===== config.mk =====
export PLATFORM = ihp-sg13g2
export DESIGN_NAME = phase_capture_bank
export DESIGN_NICKNAME = d
export VERILOG_FILES = /design/src/rtl/phase_capture_pkg.sv /design/src/rtl/phase_counter.sv /design/src/rtl/phase_capture_bank.sv
export SDC_FILE = /design/constraint.sdc
export NUM_CORES = 1
export LEC_CHECK = 0
export BUFFER_PORTS_ARGS = -buffer_cell sg13g2_buf_2
export CAP_MARGIN = 10
export CORE_AREA = 18 18 81 84
export DETAILED_ROUTE_END_ITERATION = 12
export DIE_AREA = 0 0 99 102
export SLEW_MARGIN = 20
export SYNTH_ARGS = -nofsm -noshare
export SYNTH_HDL_FRONTEND = slang
export SYNTH_SLANG_ARGS = --single-unit

===== constraint.sdc =====
create_clock -name clk -period 1.9 [get_ports clk]
set_input_delay 0.285 -clock clk [delete_from_list [all_inputs] [get_ports clk]]
set_output_delay 0.285 -clock clk [all_outputs]
set_load 0.03 [all_outputs]

===== src/rtl/phase_capture_pkg.sv =====
// Shared defaults for the phase capture bank: widths, channel count and the
// default arming mask (phases 4 and 6).
package phase_capture_pkg;

   localparam int PCB_DATA_W   = 4;
   localparam int PCB_CHANNELS = 2;
   localparam int PCB_PHASE_W  = 3;
   localparam int PCB_NPH      = 1 << PCB_PHASE_W;

   localparam logic [PCB_NPH-1:0] PCB_PHASE_MASK = 8'b0101_0000;

endpackage


===== src/rtl/phase_counter.sv =====
// Free-running phase counter: +1 per enabled cycle, natural wrap at 2**PHASE_W.
// Zero latency on phase; no backpressure, enable low simply freezes the count.
module phase_counter #(
   parameter int PHASE_W = 3
) (
   input  logic               clk,
   input  logic               rst_n,
   input  logic               enable,
   output logic [PHASE_W-1:0] phase
);

   logic [PHASE_W-1:0] phase_q, phase_d;

   always_comb begin
      phase_d = phase_q;
      if (enable) phase_d = phase_q + 1'b1;
   end

   always_ff @(posedge clk or negedge rst_n) begin
      if (!rst_n) phase_q <= '0;
      else        phase_q <= phase_d;
   end

   assign phase = phase_q;

endmodule


===== src/rtl/phase_capture_bank.sv =====
// Per-channel capture registers loaded on armed phases; 1-cycle capture latency.
// Valid/ready output: new captures never stall, unconsumed data gets overwritten and flags sticky overrun.
module phase_capture_bank
   import phase_capture_pkg::*;
#(
   parameter int DATA_W   = PCB_DATA_W,
   parameter int CHANNELS = PCB_CHANNELS,
   parameter int PHASE_W  = PCB_PHASE_W
) (
   input  logic                         clk,
   input  logic                         rst_n,
   input  logic                         enable,
   input  logic [(1<<PHASE_W)-1:0]      phase_mask,
   input  logic [CHANNELS-1:0]          ch_en,
   input  logic [CHANNELS*DATA_W-1:0]   data_in,
   output logic [CHANNELS*DATA_W-1:0]   data_out,
   output logic                         out_valid,
   input  logic                         out_ready,
   output logic                         overrun,
   input  logic                         overrun_clr,
   output logic [PHASE_W-1:0]           phase_out
);

   logic [CHANNELS*DATA_W-1:0] data_q, data_d;
   logic                       valid_q, valid_d;
   logic                       overrun_q, overrun_d;
   logic                       cap_evt;

   phase_counter #(.PHASE_W(PHASE_W)) u_phase_counter (
      .clk    (clk),
      .rst_n  (rst_n),
      .enable (enable),
      .phase  (phase_out)
   );

   // An armed phase with every channel disabled is not a capture at all.
   assign cap_evt = enable & phase_mask[phase_out] & (|ch_en);

   always_comb begin
      data_d    = data_q;
      valid_d   = valid_q;
      overrun_d = overrun_q;
      for (int k = 0; k < CHANNELS; k++) begin
         if (cap_evt && ch_en[k]) data_d[k*DATA_W +: DATA_W] = data_in[k*DATA_W +: DATA_W];
      end
      if (cap_evt)        valid_d = 1'b1;
      else if (out_ready) valid_d = 1'b0;
      // Set beats clear when both land in the same cycle.
      if (cap_evt && valid_q && !out_ready) overrun_d = 1'b1;
      else if (overrun_clr)                 overrun_d = 1'b0;
   end

   always_ff @(posedge clk or negedge rst_n) begin
      if (!rst_n) begin
         data_q    <= '0;
         valid_q   <= 1'b0;
         overrun_q <= 1'b0;
      end else begin
         data_q    <= data_d;
         valid_q   <= valid_d;
         overrun_q <= overrun_d;
      end
   end

   assign data_out  = data_q;
   assign out_valid = valid_q;
   assign overrun   = overrun_q;

endmodule

After elaboration in Yosys (flattened, before gate mapping)
Cells that the tools add are included.
- div/mod/pow operators: 0
- bitwise gates (word level): 2
- muxes and demuxes: 6
- shift-type cells: 0
- reduce and logical (&&, ||, !) cells: 8
- order comparisons: 1
- eq/ne operators: 0
- add/subtract/negate cells: 1
- multipliers: 0
- operators with widths (cell ; number):
    1-bit two-way mux ; 5
    1-bit logical AND ; 4
    3-bit by 4-bit less-than comparator with 1-bit output, second input constant ; 1
    2-bit nonzero test ; 2
    3-bit by 1-bit adder with 3-bit output, second input constant ; 1
    1-bit binary-select mux with 3-bit select ; 1
    1-bit AND ; 2
    2-bit OR reduction ; 1
    1-bit logical NOT ; 1
- bits of input ports: 23
- bits in registers: 13
- bits in read-only memories: 0
- memories kept: 0
- latch bits: 0
- RAM bits: 0

Depth between registers and ports, before layout
Gate-level depths: netlist (run 1).
- depth in word-level cells: 7
- gate-level depth with buffers: 7

Cells and area by module
Synthesis (run 1) repeated with hierarchy kept, for this count alone.
- cells, all modules: 49
- area, all modules: 1046.9 µm²
- modules (own cells, without submodules) (module ; cells each ; times used ; area an instance (µm²)):
    phase_capture_bank ; 41 ; 1 ; 840.0
    phase_counter ; 8 ; 1 ; 206.8

Worst setup path before layout (run 1)
Ideal clock, no wire load.
- path kind: register -> register
- from: reg u_phase_counter.phase_q[0], in the netlist u_phase_counter.phase[0]
- to: reg data_q[0], in the netlist data_out[0]
- period minus slack after synthesis: 1.122 ns
- setup time: 0.122 ns
- setup slack: 0.778 ns
- cell stages (with the launch flop): 8
- arrival time: 0.999 ns
- cell sequence: dfrbpq_1 -> buf_16 -> mux2_1 -> o21ai_1 -> nor2_2 -> and3_1 -> buf_4 -> mux2_1
- word-level cells in the longest chain between the ends: 5
- ends and longest elaborated chain (what ; line ; source):
    start, declared ; phase_counter.sv:12 ; logic [PHASE_W-1:0] phase_q, phase_d;
    start signal, assigned ; phase_counter.sv:21 ; else phase_q <= phase_d;
    1-bit binary-select mux with 3-bit select ; phase_capture_bank.sv:37 ; assign cap_evt = enable & phase_mask[phase_out] & (|ch_en);
    1-bit two-way mux (implied by the code) ; phase_capture_bank.sv:37 ;
    1-bit AND (2 in series) ; phase_capture_bank.sv:37 ;
    1-bit logical AND ; phase_capture_bank.sv:44 ; if (cap_evt && ch_en[k]) data_d[k*DATA_W +: DATA_W] = data_in[k*DATA_W +: DATA_W];
    end signal, assigned ; phase_capture_bank.sv:59 ; data_q <= data_d;
    end, declared ; phase_capture_bank.sv:24 ; logic [CHANNELS*DATA_W-1:0] data_q, data_d;
Every way passes these cells. The select of a mux whose other input is x is not followed.
A chain may end at the register's enable or synchronous reset.

Worst setup path in the final report (run 1)
- from: reg u_phase_counter.phase_q[0], in the netlist u_phase_counter.phase[0]
- to: reg data_q[7], in the netlist data_out[7]
Same word-level chain as after synthesis.

==> flow_summary.toml, run 1 <==
[run_status]
status = "completed"

[sta]
skew_ns = 0.00495
finalHoldViolCount = 0
fin_setup_tns_ns = 0
drv_fanout = 0
final_max_slew_viol_count = 0
worst_pin_slew_ns = 0.226
fmax_ghz = 0.845
setup_slack_ns = 0.717
period_minus_slack_ns = 1.18
whs_ns = 0.280
rsz0062_at_grt = "false"
setup_viol = 0
slew_headroom_pct = 91.0
fin_crit_sh_pct = 62.3

[logic_synthesis]
yosysUniqueCellTypes = 19
ys_seq_elements = 13
synth_nets = 74
ys_warn_count = 1
synth.mux.area_fraction_pct = 15.9
synth_compound_area_share_pct = 4.89
netlist_area_um2 = 1150
yosysSeqAreaShare_pct = 55.4
synth_xor_xnor_area_share_pct = 3.79
synth_comb_area_leader = "multiplexers"
syn_avg_cell_area_um2 = 22.6
synth-simple-area-share_pct = 13.6
postSynthCellCount = 51
ys.flop_type = "dfrbpq_1"

[setup_path]
critPathMaxFanout = 6
crit_type = "flip-flop to flip-flop"
crit_chain = "buf_1 -> mux2_2 -> nor3_2 -> nor2_2 -> and3_1 -> mux2_1"
critical_path.max_stage_delay_ns = 0.24
cp_slowest_cell = "dfrbpq_1"
cp-start-kind = "flip-flop"
worstPathRequired_ns = 1.96
end_kind = "flip-flop"
arrival_ns = 1.24

[clock_network]
cts-buffers-inserted = 3
cts-resized-gates = 0
cts_tree = "done"
clock-root-buffer = "buf_2"
htreeDepth = 1
clk_latency_ns = 0.17
clkTransAtPathRegs_ns = 0.07
cts_buffer_depth = 2
postCtsSetupRepairBufs = 0
cts_num_sinks = 13
cts_hold_buffers = 0

[global_routing]
grt.total_usage_pct = 3.33
grt_max_degree = 9
antenna_found_initial = 0
gr-total-overflow = 0
grt_pass1_vias = 523
grt_pass1_wl_um = 3480

[place]
placed_area_um2 = 1410
numPortBuffers = 35
dp_slack_ns = 0.730
placed_cells = 85
dp.final_hpwl_um = 2000
globalplace.congestion = 0.517

[finish]
multiInputGateArea_um2 = 439
final_area_um2 = 1440
final_cell_mix = "buf_2, dfrbpq_1, mux2_1, nand2b_1, o21ai_1"
diodes = 0
fin_cells = 89
regArea_um2 = 637
layout_commonest_cell = "buf_2"
syn_to_final_growth_pct = 25.2
post_route_cells_drive_above_1_share_pct = 46.1
nFillCells = 266
fin_nets = 113
utilization_pct = 35.9

[run]
cap_violations = 0

[floorplanning]
std_cell_rows = 17
start_util_pct = 28.7
die_y_um = 102
boundaryPins = 36
die_area_um2 = 10100
die_w_um = 99
tap-cell-count = 0
placeableCoreArea_um2 = 4010

[pwr]
p_leak_nw = 167
power.total_mw = 1.13
max-vdd-ir-drop_uv = 2840
p_per_area_nw_per_um2 = 785

[detailed_routing]
wl_metal3_um = 1080
wl_um = 2340
drt_iter0_markers = 17
via_count = 472
dr.pass1.iters = 2
wl_metal4_um = 0
postRouteAntennaNets = 0
via_per_inst = 5.30
routedWlPerCell_um = 26.3
drc = 0
metal2_length_um = 1260

[min_path]
hp-class = "input pin to flip-flop"
[final timing paths]
check,cells past startpoint,startpoint,to,slack [ns]
max in group asynchronous,2,rst_n,data_out[5],1.28
worst min register to register,2,overrun,overrun,0.30
min in group asynchronous,1,rst_n,u_phase_counter.phase[0],0.32
worst max-delay path,6,u_phase_counter.phase[0],data_out[7],0.72
worst min-delay path,2,enable,u_phase_counter.phase[0],0.28
worst max register to register,6,u_phase_counter.phase[0],data_out[7],0.72
[cell families (layout without fill, tap and decap cells)]
logic type      Yosys count  count (layout)
buf+inv                   3              41
xor+xnor                  3               3
simple gates             16              16
flops                    13              13
compound gates            6               6
mux                      10              10
[cell usage after synthesis, types with 2 or more instances]
cell type,instances,area share (%)
xnor2_1,2,2.5
mux2_1,9,14
o21ai_1,5,3.9
dfrbpq_1,13,55
nand2b_1,5,3.9
nand2_1,2,1.3
and3_1,2,2.2
buf_4,2,2.5
[power by group]
part	switching, mW	internal, mW	total [mW]
sequential	0.0627	0.549	0.612
clock	0.0545	0.0333	0.0880
combinational	0.234	0.198	0.432
[worst max-delay path: cells and delay by family, from the launching register on]
| kind | cells | cell delay (ns) |
|---|---|---|
| buffers and inverters | 1 | 0.16 |
| multiplexers | 2 | 0.37 |
| AND/OR/NAND/NOR | 3 | 0.29 |
| flip-flops | 1 | 0.24 |
[flip-flops by register name, summed over array words and instances (netlist names)]
signal,cells
overrun,1
out_valid,1
data_out,8
u_phase_counter.phase,3
[cell type report]
class,instances,share of cell area (%)
clock buffer,3,1.89
clock inverter,1,0.378
timing repair buffer,37,23.0
sequential,13,44.2
multi-input combinational,35,30.5
[metal layers]
layer	part of all wire [%]	GRT usage (%)
Metal5	0	0
Metal4	0	0
Metal3	46	5.80
Metal2	54	7.66
Power figures use the tool's default switching activity.
==> run 2, diff against run 1 <==
--- a/config.mk
+++ b/config.mk
@@ -5,6 +5,7 @@
 export SDC_FILE = /design/constraint.sdc
 export NUM_CORES = 1
 export LEC_CHECK = 0
+export ABC_AREA = 1
 export BUFFER_PORTS_ARGS = -buffer_cell sg13g2_buf_2
 export CAP_MARGIN = 10
 export CORE_AREA = 18 18 81 84
==> constraint.sdc (replaced) <==
create_clock -name clk -period 1.2 [get_ports clk]
set_input_delay 0.18 -clock clk [delete_from_list [all_inputs] [get_ports clk]]
set_output_delay 0.18 -clock clk [all_outputs]
set_load 0.03 [all_outputs]
==> flow_summary.toml, run 2 <==
[run_status]
status = "completed"

[logic_synthesis]
synth_nets = 97
netlist_top_cells_area = "dfrbpq_1, nand2_1, nand4_1"
yosysSeqAreaShare_pct = 53.5
synth.top_cell.area_share_pct = 53.5
ys_seq_elements = 13
yosys.area.top_type = "dfrbpq_1"
postSynthCellCount = 74
synth.most_common_cell = "nand2_1"
yosysUniqueCellTypes = 17
netlist_area_um2 = 1190
ys_warn_count = 1
syn_avg_cell_area_um2 = 16.1
synth_common_cells = "nand2_1, dfrbpq_1, nand3_1, nand4_1, nand2b_1"
ys.flop_type = "dfrbpq_1"

[finish]
fin_nets = 142
syn_to_final_growth_pct = 31.3
post_route_cells_drive_above_1_share_pct = 35.6
regArea_um2 = 639
largest_reg_flops = 8
final_cell_mix = "buf_2, nand2_1, dfrbpq_1, nand3_1, nand4_1"
multiInputGateArea_um2 = 488
final_area_um2 = 1560
diodes = 0
fin_cells = 118
layout_commonest_cell = "buf_2"
utilization_pct = 39.0
nFillCells = 267

[floorplanning]
std_cell_rows = 17
start_util_pct = 29.7
boundaryPins = 36
die_y_um = 102
die_area_um2 = 10100
die_w_um = 99
tap-cell-count = 0
placeableCoreArea_um2 = 4010

[setup_path]
critPathMaxFanout = 8
reg2reg_from = "u_phase_counter.phase[1]"
crit_chain = "nand3_1 -> nand2_1 -> nor2b_1 -> a21oi_2 -> nand3_1 -> nand2_1 -> nand2_1"
critical_path.max_stage_delay_ns = 0.27
end_kind = "flip-flop"
path_delay_family = "simple AND/OR/NAND/NOR gates"
critical_path_buf_inv_count = 0
regToRegSetupSlack_ns = 0.15
cp_slowest_cell = "dfrbpq_1"
crit_type = "flip-flop to flip-flop"
arrival_ns = 1.11
worstPathRequired_ns = 1.26
worstRegToRegCells = 7
r2r_end = "data_out[4]"
cp-start-kind = "flip-flop"
cpMostUsedCell = "nand2_1"

[pwr]
p_per_area_nw_per_um2 = 1150
power.total_mw = 1.79
p_leak_nw = 160
max-vdd-ir-drop_uv = 8030

[sta]
setup_viol = 0
period_minus_slack_ns = 1.05
fin_crit_sh_pct = 87.3
fmax_ghz = 0.955
finalHoldViolCount = 0
slew_headroom_pct = 91.9
final_max_slew_viol_count = 0
fin_setup_tns_ns = 0
whs_ns = 0.161
skew_ns = 0.00704
rsz0062_at_grt = "false"
drv_fanout = 0
worst_pin_slew_ns = 0.204
setup_slack_ns = 0.153

[global_routing]
antenna_found_initial = 0
grt.total_usage_pct = 3.82
grt_max_degree = 9
grt_pass1_wl_um = 4150
grt_pass1_vias = 678
gr-total-overflow = 0

[clock_network]
clock-root-buffer = "buf_2"
cts-buffers-inserted = 3
cts_tree = "done"
cts_hold_buffers = 0
clk_latency_ns = 0.17
htreeDepth = 1
cts_num_sinks = 13
cts_buffer_depth = 2
clkTransAtPathRegs_ns = 0.08

[min_path]
hp-class = "input pin to flip-flop"
whs_endpoint = "u_phase_counter.phase[0]"
worstHoldStart = "enable"
holdPathStages = 2

[detailed_routing]
metal2_length_um = 1400
postRouteAntennaNets = 0
routedWlPerCell_um = 23.5
drt_iter0_markers = 64
via_count = 634
via_per_inst = 5.37
wl_metal3_um = 1360
drc = 0
wl_metal4_um = 17
routed.top_layer = "Metal4"
dr.pass1.iters = 4
wl_um = 2780

[place]
numPortBuffers = 35
globalplace.congestion = 0.545
placed_cells = 111
dp_slack_ns = 0.0924
dp.final_hpwl_um = 2340
placed_area_um2 = 1500

[run]
cap_violations = 0
[run 2: cells by family (layout without fill, tap and decap cells)]
group	Yosys count	in the layout	share of synthesized area, %
xor+xnor	2	2	2.44
buf+inv	6	50	5.49
simple gates	48	48	34.3
flops	13	13	53.5
compound gates	5	5	4.27
[run 2: worst max-delay path by stage]
| stage | startpoint | end | slack (ns) | depth (start not counted) |
|---|---|---|---|---|
| CTS | u_phase_counter.phase[0] | data_out[4] | 0.05 | 7 |
| detailed placement | u_phase_counter.phase[0] | data_out[4] | 0.09 | 7 |
| global placement | u_phase_counter.phase[0] | data_out[7] | 0.13 | 7 |
| finish | u_phase_counter.phase[1] | data_out[4] | 0.15 | 7 |
| global route | u_phase_counter.phase[1] | data_out[4] | 0.02 | 7 |
| floorplan | u_phase_counter.phase[0] | data_out[0] | 0.15 | 8 |
[run 2: final cells by class]
| type | count | area share, % |
|---|---|---|
| sequential | 13 | 40.9 |
| multi-input combinational | 55 | 31.2 |
| timing repair buffer | 42 | 24.0 |
| clock buffer | 3 | 1.74 |
| inverter | 4 | 1.74 |
| clock inverter | 1 | 0.348 |
[run 2: routing by layer]
layer | vias up | GRT usage, %
Metal5 | - | 0
Metal4 | 0 | 0
Metal3 | 4 | 6.13
Metal1 | 346 | -
Metal2 | 284 | 9.45
[run 2: worst register-to-register path: cells and delay by family (launching register included)]
| family | cells | stage delay (ns) |
|---|---|---|
| AND/OR/NAND/NOR | 6 | 0.52 |
| AO/OA/AOI/OAI | 1 | 0.14 |
| flip-flops | 1 | 0.27 |
[run 2: report_power, final]
part / switching, mW / total [mW] / internal (mW)
sequential: 0.100 / 0.950 / 0.850
combinational: 0.424 / 0.705 / 0.281
clock: 0.0859 / 0.139 / 0.0528
total: 0.610 / 1.79 / 1.18
[run 2: what timing repair did]
item                       4_1_cts  5_1_grt
gates resized for setup          0        1
setup endpoints to repair        0        9
setup buffers                    0        3
==> run 3, diff against run 2 <==
--- a/config.mk
+++ b/config.mk
@@ -9,6 +9,7 @@
 export BUFFER_PORTS_ARGS = -buffer_cell sg13g2_buf_2
 export CAP_MARGIN = 10
 export CORE_AREA = 18 18 81 84
+export CTS_BUF_LIST = sg13g2_buf_4
 export DETAILED_ROUTE_END_ITERATION = 12
 export DIE_AREA = 0 0 99 102
 export SLEW_MARGIN = 20
==> constraint.sdc (replaced) <==
create_clock -name clk -period 1.3 [get_ports clk]
set_input_delay 0.195 -clock clk [delete_from_list [all_inputs] [get_ports clk]]
set_output_delay 0.195 -clock clk [all_outputs]
set_load 0.03 [all_outputs]
==> flow_summary.toml, run 3 (same netlist as run 2, synthesis figures left out) <==
[run_status]
status = "completed"

[detailed_routing]
drt_iter0_markers = 35
wl_metal4_um = 24
routedWlPerCell_um = 23.1
wl_um = 2660
metal2_length_um = 1320
dr.pass1.iters = 4
drc = 0
via_count = 602
via_per_inst = 5.23
postRouteAntennaNets = 0
wl_metal3_um = 1310

[setup_path]
worstPathRequired_ns = 1.36
crit_type = "flip-flop to flip-flop"
worstSetupStartpoint = "u_phase_counter.phase[0]"
reg2reg_from = "u_phase_counter.phase[0]"
cp-start-kind = "flip-flop"
end_kind = "flip-flop"
critPathMaxFanout = 8
arrival_ns = 1.18

[sta]
worst_pin_slew_ns = 0.293
fin_crit_sh_pct = 86.0
setup_viol = 0
slew_headroom_pct = 88.3
fin_setup_tns_ns = 0
final_max_slew_viol_count = 0
drv_fanout = 0
period_minus_slack_ns = 1.12
rsz0062_at_grt = "false"
fmax_ghz = 0.894
finalHoldViolCount = 0
whs_ns = 0.185
skew_ns = 0.000937

[pwr]
p_leak_nw = 159
p_int_mw = 1.10
seq_power_share_pct = 52.7
pwr-share-clk_pct = 10.3
max-vdd-ir-drop_uv = 4250
swShare_pct = 33.6
p_sw_mw = 0.557
comb_power_share_pct = 37.0
p_per_area_nw_per_um2 = 1070

[floorplanning]
tap-cell-count = 0
die_area_um2 = 10100
boundaryPins = 36
die_w_um = 99
die_y_um = 102
start_util_pct = 29.7
std_cell_rows = 17
placeableCoreArea_um2 = 4010

[finish]
nFillCells = 270
largest_reg_flops = 8
fin_nets = 139
layout_commonest_cell = "buf_2"
post_route_cells_drive_above_1_share_pct = 34.8
final_cell_mix = "buf_2, nand2_1, dfrbpq_1, nand3_1, nand4_1"
syn_to_final_growth_pct = 30.0
diodes = 0

[clock_network]
clk_latency_ns = 0.17
cts_tree = "done"
cts-buffers-inserted = 3
clkTransAtPathRegs_ns = 0.05
clock-root-buffer = "buf_4"
cts-resized-gates = 0
htreeDepth = 1
postCtsSetupRepairBufs = 0
cts_hold_buffers = 0
cts_buffer_depth = 2
cts_num_sinks = 13

[global_routing]
grt.total_usage_pct = 3.62
antenna_found_initial = 0
grt_pass1_vias = 637
grt_max_degree = 9
gr-total-overflow = 0
grt_pass1_wl_um = 3960

[min_path]
hp-class = "input pin to flip-flop"
worstHoldStart = "enable"

[place]
globalplace.congestion = 0.537
numPortBuffers = 35
dp.final_hpwl_um = 2260

[run]
cap_violations = 0
run 3: path summary, 6_finish.rpt:
check                                      endpoint  slack, ns  cells past startpoint
setup / recovery                        data_out[5]       0.18                      7
hold / removal             u_phase_counter.phase[0]       0.18                      2
setup reg to reg                        data_out[5]       0.18                      7
hold reg to reg                         data_out[0]       0.29                      2
max in group asynchronous  u_phase_counter.phase[1]       0.78                      2
min in group asynchronous                 out_valid       0.26                      1
run 3: layer usage:
layer / track usage (%) / vias up / share of wire [%]
Metal3: 6.28 / 11 / 49
Metal4: 0 / 2 / 0.90
Metal1: - / 343 / -
Metal2: 8.37 / 246 / 50
Metal5: 0 / - / 0.11
run 3: power by group through the flow:
stage                     sequential, mW  combinational (mW)  clock (mW)
after floorplan                     1.03               0.262           0
after global placement             0.878               0.619           0
after detailed placement           0.881               0.623           0
after CTS                          0.876               0.622       0.175
after global routing               0.890               0.674       0.187
final                              0.874               0.614       0.172
run 3: metrics by stage:
stage               util, %  instance area (um^2)  power, mW  instances  worst slack [ns]
finish                 38.6                  1550       1.66        115             0.182
floorplan                 -                  1190       1.30         74             0.252
global route           38.6                  1550       1.75        115            0.0298
CTS                    38.6                  1550       1.67        115             0.188
detailed placement     37.4                  1500       1.50        111             0.210
global placement       37.4                  1500       1.50        111             0.219
run 3: area by class of cell:
type                       count  area (um^2)  share of cell area [%]
multi-input combinational     55          488                    31.5
clock buffer                   3         43.5                    2.81
clock inverter                 1         5.44                   0.352
sequential                    13          637                    41.1
timing repair buffer          39          347                    22.4
inverter                       4         27.2                    1.76
run 3: critical path: stages (launching register included):
cell and delay, ns:
dfrbpq_1 0.25, buf_1 0.13, nand2b_1 0.05, nand3_1 0.10, a21oi_2 0.16, nand3_1 0.19, nand2_1 0.07, nand2_1 0.05
